## src/rtl/fpu_pkg.sv

```systemverilog
`default_nettype none
// ============================================================================
//  Module      : fpu_pkg
//  Description : Shared FP16 field positions, classification constants and
//                sticky-flag bit indices for the FPU result path.
//  Revision    : 1.0  initial release
// ============================================================================
package fpu_pkg;

    // FP16 layout: [15] sign, [14:10] exponent, [9:0] mantissa
    localparam int         EXP_MSB      = 14;
    localparam int         EXP_LSB      = 10;
    localparam int         MAN_MSB      = 9;
    localparam logic [4:0] EXP_ALL_ONES = 5'h1F;

    // Bit positions inside the {saw_nan, saw_inf, saw_zero} flag vector
    localparam int FLAG_NAN  = 2;
    localparam int FLAG_INF  = 1;
    localparam int FLAG_ZERO = 0;

    typedef logic [2:0] fp_flags_t;

endpackage
`default_nettype wire

```

## src/rtl/fp16_classify.sv

```systemverilog
`default_nettype none
// ============================================================================
//  Module      : fp16_classify
//  Description : Purely combinational FP16 classifier. Takes the magnitude
//                bits of a half-precision word (sign excluded, since none of
//                the classes depend on it) and reports NaN / Inf / zero.
//  Ports       : mag      in  15  FP16 word bits [14:0]
//                is_nan   out 1   exponent all ones, mantissa non-zero
//                is_inf   out 1   exponent all ones, mantissa zero
//                is_zero  out 1   +0 or -0
//  Revision    : 1.0  initial release
// ============================================================================
module fp16_classify
    import fpu_pkg::*;
(
    input  logic [EXP_MSB:0] mag,
    output logic             is_nan,
    output logic             is_inf,
    output logic             is_zero
);

    logic [EXP_MSB-EXP_LSB:0] w_exp;
    logic [MAN_MSB:0]         w_man;
    logic                     w_exp_max;

    assign w_exp     = mag[EXP_MSB:EXP_LSB];
    assign w_man     = mag[MAN_MSB:0];
    assign w_exp_max = (w_exp == EXP_ALL_ONES);

    assign is_nan  = w_exp_max && (w_man != '0);
    assign is_inf  = w_exp_max && (w_man == '0);
    assign is_zero = (mag == '0);

endmodule
`default_nettype wire

```

## src/rtl/fpu_result_fifo.sv

```systemverilog
`default_nettype none
// ============================================================================
//  Module      : fpu_result_fifo
//  Description : Show-ahead FIFO capturing FP16 results from the pipelined
//                adder (which cannot be stalled) and serving them to the bus
//                read side. Dropped results set a sticky overflow bit.
//  Build macro : FPU_RES_FLAGS_EN - when defined, every accepted result is
//                classified and sticky {saw_nan, saw_inf, saw_zero} flags are
//                kept; otherwise flags reads as 3'b000.
//  Ports       : clk        in  1        rising-edge clock
//                rst_n      in  1        asynchronous active-low reset
//                res_in     in  WIDTH    result word from the adder
//                res_valid  in  1        push strobe (single-cycle pulses)
//                rd_en      in  1        pop strobe
//                clr        in  1        synchronous flush, beats push/pop
//                rd_data    out WIDTH    head entry, 0 while empty
//                rd_valid   out 1        FIFO non-empty
//                full       out 1        count == DEPTH
//                count      out CNT_W    occupancy 0..DEPTH
//                overflow   out 1        sticky: a result was dropped
//                flags      out 3        sticky result classes
//  Revision    : 1.0  initial release
// ============================================================================
module fpu_result_fifo #(
    parameter int WIDTH = 16,
    parameter int DEPTH = 4
) (
    input  logic                     clk,
    input  logic                     rst_n,
    input  logic [WIDTH-1:0]         res_in,
    input  logic                     res_valid,
    input  logic                     rd_en,
    input  logic                     clr,
    output logic [WIDTH-1:0]         rd_data,
    output logic                     rd_valid,
    output logic                     full,
    output logic [$clog2(DEPTH):0]   count,
    output logic                     overflow,
    output logic [2:0]               flags
);
    import fpu_pkg::*;

    localparam int PTR_W = $clog2(DEPTH);
    localparam int CNT_W = PTR_W + 1;

    logic [WIDTH-1:0] mem_q [DEPTH];

    logic [PTR_W-1:0] wr_ptr_q, wr_ptr_d;
    logic [PTR_W-1:0] rd_ptr_q, rd_ptr_d;
    logic [CNT_W-1:0] count_q,  count_d;
    logic             overflow_q, overflow_d;

    logic w_empty;
    logic w_full;
    logic w_pop;
    logic w_push;
    logic w_wr_en;

    assign w_empty = (count_q == '0);
    assign w_full  = (count_q == CNT_W'(DEPTH));

    // A pop on an empty FIFO is ignored. A push while full is still
    // accepted if a genuine pop frees the head slot in the same cycle.
    assign w_pop   = rd_en && !w_empty;
    assign w_push  = res_valid && (!w_full || w_pop);
    assign w_wr_en = w_push && !clr;

    always_comb begin
        wr_ptr_d   = wr_ptr_q;
        rd_ptr_d   = rd_ptr_q;
        count_d    = count_q;
        overflow_d = overflow_q;
        if (clr) begin
            wr_ptr_d   = '0;
            rd_ptr_d   = '0;
            count_d    = '0;
            overflow_d = 1'b0;
        end else begin
            if (w_push) begin
                wr_ptr_d = wr_ptr_q + PTR_W'(1);
            end
            if (w_pop) begin
                rd_ptr_d = rd_ptr_q + PTR_W'(1);
            end
            case ({w_push, w_pop})
                2'b10:   count_d = count_q + CNT_W'(1);
                2'b01:   count_d = count_q - CNT_W'(1);
                default: count_d = count_q;
            endcase
            if (res_valid && !w_push) begin
                overflow_d = 1'b1;
            end
        end
    end

    always_ff @(posedge clk or negedge rst_n) begin
        if (!rst_n) begin
            wr_ptr_q   <= '0;
            rd_ptr_q   <= '0;
            count_q    <= '0;
            overflow_q <= 1'b0;
        end else begin
            wr_ptr_q   <= wr_ptr_d;
            rd_ptr_q   <= rd_ptr_d;
            count_q    <= count_d;
            overflow_q <= overflow_d;
        end
    end

    // Storage carries no reset; validity is tracked entirely by count_q.
    always_ff @(posedge clk) begin
        if (w_wr_en) begin
            mem_q[wr_ptr_q] <= res_in;
        end
    end

    assign rd_data  = w_empty ? '0 : mem_q[rd_ptr_q];
    assign rd_valid = !w_empty;
    assign full     = w_full;
    assign count    = count_q;
    assign overflow = overflow_q;

`ifdef FPU_RES_FLAGS_EN
    logic      w_is_nan;
    logic      w_is_inf;
    logic      w_is_zero;
    fp_flags_t flags_q, flags_d;

    fp16_classify u_classify (
        .mag     (res_in[EXP_MSB:0]),
        .is_nan  (w_is_nan),
        .is_inf  (w_is_inf),
        .is_zero (w_is_zero)
    );

    // Only results that actually enter the FIFO are classified.
    always_comb begin
        flags_d = flags_q;
        if (clr) begin
            flags_d = '0;
        end else if (w_push) begin
            flags_d[FLAG_NAN]  = flags_q[FLAG_NAN]  | w_is_nan;
            flags_d[FLAG_INF]  = flags_q[FLAG_INF]  | w_is_inf;
            flags_d[FLAG_ZERO] = flags_q[FLAG_ZERO] | w_is_zero;
        end
    end

    always_ff @(posedge clk or negedge rst_n) begin
        if (!rst_n) begin
            flags_q <= '0;
        end else begin
            flags_q <= flags_d;
        end
    end

    assign flags = flags_q;
`else
    assign flags = 3'b000;
`endif

endmodule
`default_nettype wire

```

## config.mk

```make
export PLATFORM = ihp-sg13g2
export DESIGN_NAME = fpu_result_fifo
export DESIGN_NICKNAME = d
export VERILOG_FILES = /design/src/rtl/fpu_pkg.sv /design/src/rtl/fp16_classify.sv /design/src/rtl/fpu_result_fifo.sv
export SDC_FILE = /design/constraint.sdc
export NUM_CORES = 1
export LEC_CHECK = 0
export BUFFER_PORTS_ARGS = -buffer_cell sg13g2_buf_2
export CAP_MARGIN = 20
export CORE_ASPECT_RATIO = 0.5
export CORE_UTILIZATION = 55
export DETAILED_ROUTE_END_ITERATION = 8
export GPL_TIMING_DRIVEN = 0
export PLACE_DENSITY = 0.88
export SLEW_MARGIN = 20
export SYNTH_ARGS = -nofsm -noshare
export SYNTH_HDL_FRONTEND = slang
export SYNTH_SLANG_ARGS = --single-unit
```

## constraint.sdc

```tcl
create_clock -name clk -period 1.4 [get_ports clk]
set_input_delay 0.21 -clock clk [delete_from_list [all_inputs] [get_ports clk]]
set_output_delay 0.21 -clock clk [all_outputs]
set_load 0.02 [all_outputs]
```

==> results of run 1 <==
==> per-layer routing <==
metal   share of wire (%)  routed length (um)  global-route usage, %
Metal5              0.020                   3                      0
Metal3                 40                6200                   14.2
Metal2                 49                7500                   25.9
Metal4                 11                1610                   1.08
==> worst min path at each step <==
stage | start | end | slack, ps | cells after the start
2_1_floorplan | mem_q[0][10] | mem_q[0][10] | 300 | 1
3_3_place_gp | overflow | overflow | 280 | 2
3_5_place_dp | overflow | overflow | 290 | 2
4_1_cts | res_in[3] | mem_q[2][3] | 120 | 2
5_1_grt | res_in[0] | mem_q[3][0] | 110 | 2
6_report | res_in[14] | mem_q[2][14] | 130 | 2
==> where the power goes <==
group	switching [mW]	internal, mW
clock network	0.752	1.73
registers	0.232	3.47
logic	0.383	0.624
total	1.37	5.82
==> synthesized netlist by cell type (3+ instances only) <==
| cell type | count |
|---|---|
| buf_4 | 3 |
| nand3_1 | 4 |
| nand4_1 | 3 |
| dfrbpq_1 | 72 |
| nand2_1 | 4 |
| mux4_1 | 16 |
| buf_16 | 5 |
| mux2_1 | 57 |
| buf_1 | 5 |
| nor2b_1 | 3 |
| mux2_2 | 8 |
| buf_8 | 6 |
| and2_1 | 19 |
| nor2_1 | 8 |
| a21oi_1 | 4 |
==> worst max-delay path, stage by stage, from the launching register on <==
cell and delay, ps:
dfrbpq_2 190, buf_8 80, nor2b_2 100, a21oi_2 130, nand3_1 190, buf_8 160, buf_16 90, buf_2 160
mux2_1 170
==> area by class of cell <==
class                           instances  area [um2]  area share (%)
Tie cell                               67         486            5.66
Timing Repair Buffer                   68         896            10.4
Clock buffer                           17         749            8.72
Sequential cell                        72        3540            41.1
Inverter                                2        12.7           0.148
Clock inverter                          8        43.5           0.507
Buffer                                 17         443            5.15
Multi-Input combinational cell        145        2430            28.2
==> timing repair <==
| item | in CTS | in global routing |
|---|---|---|
| pin swaps | 1 | 2 |
| gates cloned | 0 | 0 |
| setup buffers | 7 | 7 |
| gates resized for setup | 41 | 13 |
| setup endpoints to repair | 51 | 16 |
==> cell families (layout without fill, tap and decap cells) <==
group | Yosys count | in the layout | share of synthesized area [%]
AOI/OAI and AO/OA | 9 | 9 | 1.52
xor gates and xnor gates | 3 | 3 | 0.676
buffers and inverters | 23 | 112 | 7.43
DFF | 72 | 72 | 54.7
muxes | 81 | 81 | 28.0
other | 2 | 67 | 0.225
and+or+nand+nor | 52 | 52 | 7.43
==> state kept, by name (all words and copies together) (netlist names) <==
signal,count
rd_ptr_q,2
count,3
wr_ptr_q,2
overflow,1
mem_q,64
==> flow_summary.json, run 1 <==
{
  "pin_count": 46,
  "cts_sinks": 72,
  "ys_warn_count": 1,
  "crit_path_end_kind": "flop",
  "whs_ps": 130,
  "finalSetupTns_ps": -1.70,
  "slew_headroom_pct": 89.8,
  "clock_latency_ps": 300,
  "instances_no_fill": 396,
  "utilization_pct": 78.4,
  "skew_ps": 8.91,
  "cts_tree": "done",
  "fillCellCount": 351,
  "period_minus_slack_ps": 1400,
  "antenna_found_initial": 0,
  "initialDrtViolationCount": 309,
  "critPathMaxFanout": 8,
  "powerDensity_mw_per_mm2": 836,
  "period_share_pct": 100,
  "crit_start": "count[2]",
  "dp_hpwl_um": 8130,
  "tritoncts.num_buffers": 17,
  "worstPathArrival_ps": 1570,
  "route.detailed.drc": 0,
  "cts-root-buf": "buf_8",
  "fin_area_mm2": 0.00859,
  "fin_nets": 411,
  "die_h_um": 112,
  "grt_max_degree": 17,
  "totalWireLength_um": 15300,
  "grt-ovfl-total": 0,
  "post_synth_num_cell_types": 35,
  "grt_pass1_wl_um": 21700,
  "setup_viol": 1,
  "viasPerCell": 6.55,
  "place_area_mm2": 0.00739,
  "path_class": "reg -> reg",
  "initial_utilization_pct": 58.8,
  "netlist_area_mm2": 0.00644,
  "fmax_ghz": 0.713,
  "regToRegSetupSlack_ps": -2,
  "synth_top_area_share_pct": 54.7,
  "place.port_buffers": 40,
  "fin_ws_ps": -1.70,
  "violations": "fanout limit, setup timing",
  "r2r-start": "count[2]",
  "yosysTopAreaCell": "dfrbpq_1",
  "n_antenna_cell": 0,
  "h-tree-depth": 4,
  "synthCells": 242,
  "start_kind": "flop",
  "crit_required_ps": 1570,
  "final_cell_mix": "67 x dfrbpq_1, 64 x tiehi, 57 x mux2_1",
  "ant_nets": 0,
  "total_power_mw": 7.19,
  "status": "finished, violations left",
  "mostFrequentLayoutCell": "dfrbpq_1",
  "seq_area_frac_synth_pct": 54.7,
  "layout-drive-gt1-share_pct": 28.0,
  "grt_pass1_vias": 2611,
  "cts_hold_buf": 0,
  "via_count": 2593,
  "cts_buffer_depth": 2,
  "die_area_mm2": 0.0210,
  "maxSlewViolCount": 0,
  "cap_violations": 0,
  "die_w_um": 188,
  "dp.cells": 362,
  "first_pass_iters": 4,
  "gp_congestion": 0.484,
  "ys_top_cells_by_area": "dfrbpq_1 55%, mux2_1 16%, mux4_1 9.5%",
  "core_mm2": 0.0110,
  "ys.flop_type": "dfrbpq_1",
  "place_ws_ps": -504,
  "ir_drop_mv": 30.2,
  "clkTransAtPathRegs_ps": 30,
  "max_slew.worst_pin.slew_ps": 255,
  "synth_seq_cells": 72,
  "wl_per_cell_um": 38.7,
  "rsz0062_at_grt": "true",
  "r2r-end": "mem_q[1][10]",
  "num_rows": 19,
  "syn-mean-instance-area_um2": 26.6,
  "drv_fanout": 1,
  "grtUsageTotal_pct": 9.85,
  "n_tap_cell": 0,
  "synthToLayoutAreaGrowth_pct": 33.4,
  "reg2regPathDepth": 8,
  "hold_path_class": "in -> reg",
  "hold_violations": 0,
  "power.leakage_nw": 246,
  "cp-endpoint": "mem_q[1][10]"
}
(Power assumes the default switching activity.)
==> run 2: changes to the inputs <==
--- a/config.mk
+++ b/config.mk
@@ -12,6 +12,7 @@
 export DETAILED_ROUTE_END_ITERATION = 8
 export GPL_TIMING_DRIVEN = 0
 export PLACE_DENSITY = 0.88
+export RECOVER_POWER = 50
 export SLEW_MARGIN = 20
 export SYNTH_ARGS = -nofsm -noshare
 export SYNTH_HDL_FRONTEND = slang
==> run 2 against run 1 <==
  * The run still ends with fanout limit, setup timing unresolved
  * Sequential cell count did not move
  * Non-clock buffer count is the same
  * Critical path depth did not move
  * Power hardly changed
  * Routed wire length is 0.17% lower
  * Via count is 0.23% higher
  * Design area about the same
  * Register-to-register slack hardly changed
  * Clock skew is 4.2 ps lower
  * Utilization fell by 0.066 points
  * Count of clock-buffer cells in the layout unchanged
  * Critical endpoint is now mem_q[1][15]
  * Largest power group unchanged
==> flow_summary.json, run 2 (synthesized netlist as in run 1, its figures left out) <==
{
  "status": "finished, violations left",
  "path_cells": "buf_8, nor2b_2, a21oi_2, nand3_1, buf_8, buf_16, buf_2, mux2_1",
  "start_kind": "flop",
  "fmax_ghz": 0.714,
  "dp_hpwl_um": 8130,
  "regToRegSetupSlack_ps": -0.4,
  "period_minus_slack_ps": 1400,
  "max_slew.worst_pin.slew_ps": 257,
  "largest_reg_flops": 64,
  "power.leakage_nw": 246,
  "grt_pass1_wl_um": 21700,
  "grtUsageTotal_pct": 9.85,
  "h-tree-depth": 4,
  "cap_violations": 0,
  "path_common_cell": "buf_8",
  "path_class": "reg -> reg",
  "n_tap_cell": 0,
  "critical_path.slowest_cell": "dfrbpq_2",
  "worstPathArrival_ps": 1570,
  "critical_path_depth": 8,
  "via_count": 2599,
  "cts_sinks": 72,
  "place_area_mm2": 0.00739,
  "totalWireLength_um": 15300,
  "whs_ps": 134,
  "crit_path_end_kind": "flop",
  "fin_ws_ps": -0.352,
  "n_antenna_cell": 0,
  "fillCellCount": 355,
  "min_delay_path_depth": 2,
  "cts_hold_buf": 0,
  "cp-endpoint": "mem_q[1][15]",
  "multi_input_area_mm2": 0.00243,
  "finalSetupTns_ps": -0.352,
  "synthToLayoutAreaGrowth_pct": 33.2,
  "wl_per_cell_um": 38.6,
  "utilization_pct": 78.3,
  "violations": "fanout limit, setup timing",
  "crit_family": "buffers and inverters",
  "critical_path_buf_inv_count": 4,
  "skew_ps": 4.71,
  "first_pass_iters": 4,
  "grt_pass1_vias": 2611,
  "final_cell_mix": "67 x dfrbpq_1, 64 x tiehi, 57 x mux2_1",
  "reg2regPathDepth": 8,
  "ir_drop_mv": 30.3,
  "clkTransAtPathRegs_ps": 30,
  "initial_utilization_pct": 58.8,
  "slew_headroom_pct": 89.8,
  "seq_area_mm2": 0.00354,
  "cts-root-buf": "buf_8",
  "num_rows": 19,
  "ant_nets": 0,
  "fin_nets": 411,
  "period_share_pct": 100,
  "crit_start": "count[2]",
  "cts_tree": "done",
  "die_h_um": 112,
  "layout-drive-gt1-share_pct": 27.0,
  "mostFrequentLayoutCell": "dfrbpq_1",
  "dp.cells": 362,
  "place.port_buffers": 40,
  "clock_latency_ps": 290,
  "setup_viol": 1,
  "grt-ovfl-total": 0,
  "hold_violations": 0,
  "drv_fanout": 1,
  "gp_congestion": 0.484,
  "antenna_found_initial": 0,
  "tritoncts.num_buffers": 17,
  "total_power_mw": 7.19,
  "fin_area_mm2": 0.00859,
  "pin_count": 46,
  "route.detailed.drc": 0,
  "die_area_mm2": 0.0210,
  "hold_path_class": "in -> reg",
  "instances_no_fill": 396,
  "crit_required_ps": 1570,
  "core_mm2": 0.0110,
  "critPathMaxFanout": 8,
  "powerDensity_mw_per_mm2": 837,
  "viasPerCell": 6.56,
  "cts_buffer_depth": 2,
  "die_w_um": 188,
  "r2r-start": "count[2]",
  "place_ws_ps": -504,
  "r2r-end": "mem_q[1][15]",
  "rsz0062_at_grt": "true",
  "maxSlewViolCount": 0,
  "largest_register": "mem_q",
  "grt_max_degree": 17,
  "critPathMaxStageDelay_ps": 190,
  "initialDrtViolationCount": 304
}
-- run 2: cell types whose count changed in the layout (fill, tap and decap cells not counted) --
cell,previous run,this run
buf_1,14,18
buf_2,39,35
-- run 2: layout make-up --
cell class	count	area share (%)
flip-flops and latches	72	41.2
multi-input cells	145	28.3
repair buffers	68	10.4
clock buffers	17	8.73
tie cells	67	5.66
plain buffers	17	5.16
clock inverters	8	0.507
inverters	2	0.148
-- run 2: worst min path at each step --
stage | slack, ps | from | end
after floorplan | 300 | mem_q[0][10] | mem_q[0][10]
after global routing | 110 | res_in[0] | mem_q[3][0]
after CTS | 120 | res_in[3] | mem_q[2][3]
after detailed placement | 290 | overflow | overflow
after global placement | 280 | overflow | overflow
final | 130 | res_in[0] | mem_q[0][0]
-- run 2: what timing repair did --
action | in CTS | in global routing
endpoints found under the hold margin | 0 | 0
pin swaps | 1 | 2
setup buffers | 7 | 7
resized for setup | 41 | 13
gates cloned | 0 | 0
setup endpoints to repair | 51 | 16
-- run 2: power breakdown --
part	total, mW	switching (mW)	internal (mW)
registers	3.71	0.235	3.47
clock network	2.48	0.753	1.72
logic	1.01	0.383	0.623
total	7.19	1.37	5.82
-- run 2: per-layer routing --
layer / global-route usage, % / routed length [um] / vias up
Metal1: - / - / 1177
Metal2: 25.9 / 7750 / 1247
Metal3: 14.2 / 6180 / 173
Metal4: 1.08 / 1350 / 2
Metal5: 0 / 2 / -
==> run 3: changes to the inputs <==
--- a/config.mk
+++ b/config.mk
@@ -8,6 +8,7 @@
 export BUFFER_PORTS_ARGS = -buffer_cell sg13g2_buf_2
 export CAP_MARGIN = 20
 export CORE_ASPECT_RATIO = 0.5
+export CORE_MARGIN = 20
 export CORE_UTILIZATION = 55
 export DETAILED_ROUTE_END_ITERATION = 8
 export GPL_TIMING_DRIVEN = 0
==> run 3 against run 2 <==
  * The flow still finishes with violations (fanout limit, setup timing)
  * Sequential power is essentially flat
  * Register-to-register slack gained 20 ps
  * Non-clock buffer count down 1
  * Worst setup slack lost 3.1 ps
  * Sequential cell count stayed put
  * Combinational power is essentially flat
  * Critical path depth down 1
  * Sequential share of layout area down 0.22 points
  * Hold slack better by 0.81 ps
  * Largest power group unchanged
==> flow_summary.json, run 3 (synthesized netlist as in run 1, its figures left out) <==
{
  "status": "finished, violations left",
  "violations": "fanout limit, setup timing",
  "ant_nets": 0,
  "fin_nets": 410,
  "cts_tree": "done",
  "wl_per_cell_um": 37.5,
  "cap_violations": 0,
  "crit_path_end_kind": "output pin",
  "largest_register": "mem_q",
  "share_seq_of_total_power_pct": 51.5,
  "cts_buffer_depth": 2,
  "crit_required_ps": 1190,
  "path_cells": "buf_8, buf_16, buf_16, buf_16, mux4_1, and2_1, buf_2",
  "utilization_pct": 78.7,
  "ir_drop_mv": 4.68,
  "n_tap_cell": 0,
  "layout-drive-gt1-share_pct": 27.8,
  "grt_pass1_wl_um": 20000,
  "worstPathArrival_ps": 1190,
  "mostFrequentLayoutCell": "dfrbpq_1",
  "gp_congestion": 0.494,
  "hold_path_class": "in -> reg",
  "max_slew.worst_pin.slew_ps": 264,
  "dp.cells": 362,
  "instances_no_fill": 395,
  "initial_utilization_pct": 58.8,
  "place.port_buffers": 40,
  "grt_use_metal4_pct": 0.354,
  "totalWireLength_um": 14800,
  "powerDensity_mw_per_mm2": 832,
  "p_int_mw": 5.84,
  "grt_pass1_vias": 2565,
  "path_class": "reg -> out",
  "cts_sinks": 72,
  "num_rows": 19,
  "final_cell_mix": "68 x dfrbpq_1, 64 x tiehi, 57 x mux2_1",
  "critPathMaxStageDelay_ps": 230,
  "switchingPower_mw": 1.34,
  "fillCellCount": 331,
  "viasPerCell": 6.44,
  "grt_max_degree": 17,
  "critPathMaxFanout": 8,
  "rsz0062_at_grt": "true",
  "path_common_cell": "buf_16",
  "n_antenna_cell": 0,
  "fin_area_mm2": 0.00863,
  "largest_reg_flops": 64,
  "use_metal3_pct": 12.7,
  "pin_count": 46,
  "place_area_mm2": 0.00739,
  "period_minus_slack_ps": 1400,
  "hold_violations": 0,
  "grt-ovfl-total": 0,
  "setup_viol": 2,
  "clkPwrFrac_pct": 34.3,
  "fmax_ghz": 0.713,
  "die_w_um": 193,
  "globalRoutemetal2Util_pct": 20.8,
  "drv_fanout": 1,
  "maxSlewViolCount": 0,
  "critical_path_buf_inv_count": 5,
  "initialDrtViolationCount": 223,
  "start_kind": "flop",
  "fin_ws_ps": -3.50,
  "clkTransAtPathRegs_ps": 30,
  "critical_path.slowest_cell": "mux4_1",
  "tritoncts.num_buffers": 17,
  "busiest_layer": "Metal2",
  "via_count": 2545,
  "power.switching_fraction_pct": 18.7,
  "power.leakage_nw": 248,
  "core_mm2": 0.0110,
  "antenna_found_initial": 0,
  "h-tree-depth": 4,
  "cts-root-buf": "buf_8",
  "period_share_pct": 100,
  "clock_latency_ps": 290,
  "power_frac_comb_pct": 14.1,
  "slew_headroom_pct": 89.5,
  "crit_family": "buffers and inverters",
  "grtUsageTotal_pct": 8.24,
  "skew_ps": 2.77,
  "die_h_um": 117,
  "synthToLayoutAreaGrowth_pct": 33.9,
  "dp_hpwl_um": 8450,
  "first_pass_iters": 4,
  "die_area_mm2": 0.0225,
  "route.detailed.drc": 0
}
==> run 3: worst reg2reg max path, stage delays in order (launching register included) <==
cell      delay, ps
dfrbpq_1        190
buf_4           120
nor2b_2         180
nand2_2         120
nand4_1         110
buf_8           120
buf_16           80
buf_4           140
mux2_1          200
==> run 3: cell type report <==
cell class,instances,area [um2],share of cell area [%]
buffer,18,483,5.59
clock buffer,17,749,8.68
clock inverter,8,43.5,0.505
inverter,2,12.7,0.147
multi-input combinational,145,2430,28.2
sequential,72,3530,41.0
tie,67,486,5.63
timing repair buffer,66,889,10.3
==> run 3: metrics by stage <==
stage / setup TNS (ps) / setup slack, ps / hold slack [ps] / total power, mW
after floorplan: 0 / 258 / 299 / 4.24
after CTS: -17.4 / -10.9 / 100 / 7.06
after global routing: -530 / -53.6 / 119 / 7.35
after global placement: 0 / 147 / 276 / 4.42
final: -5.04 / -3.50 / 135 / 7.18
after detailed placement: -8380 / -481 / 287 / 4.50
==> run 3: power groups by stage <==
stage                     logic [mW]  clock network, mW  registers [mW]
after floorplan                0.639                  0            3.60
after global placement         0.777                  0            3.64
after detailed placement       0.823                  0            3.68
after CTS                      0.923               2.46            3.68
after global routing            1.07               2.55            3.73
final                           1.02               2.46            3.70
==> run 3: routing by layer <==
layer   routed length [um]  share of wire [%]  up-vias
Metal5                  12              0.081        -
Metal3                6050                 41      110
Metal2                7940                 54     1249
Metal1                   -                  -     1183
Metal4                 819                5.5        3
==> run 3: path summary, 6_finish.rpt <==
check	to	slack, ps	cells past startpoint	from
max	rd_data[1]	-3	7	rd_ptr_q[0]
min	mem_q[3][7]	130	2	res_in[7]
max reg2reg	mem_q[2][3]	20	8	count[2]
min reg2reg	mem_q[2][12]	320	1	mem_q[2][12]
max in group asynchronous	wr_ptr_q[0]	1070	1	rst_n
min in group asynchronous	count[1]	310	1	rst_n
==> run 3: what timing repair did <==
item / in CTS / in global routing
gates resized for setup: 40 / 18
setup endpoints to repair: 51 / 42
hold buffers: 0 / 0
pin swaps: 2 / 4
setup buffers: 5 / 7
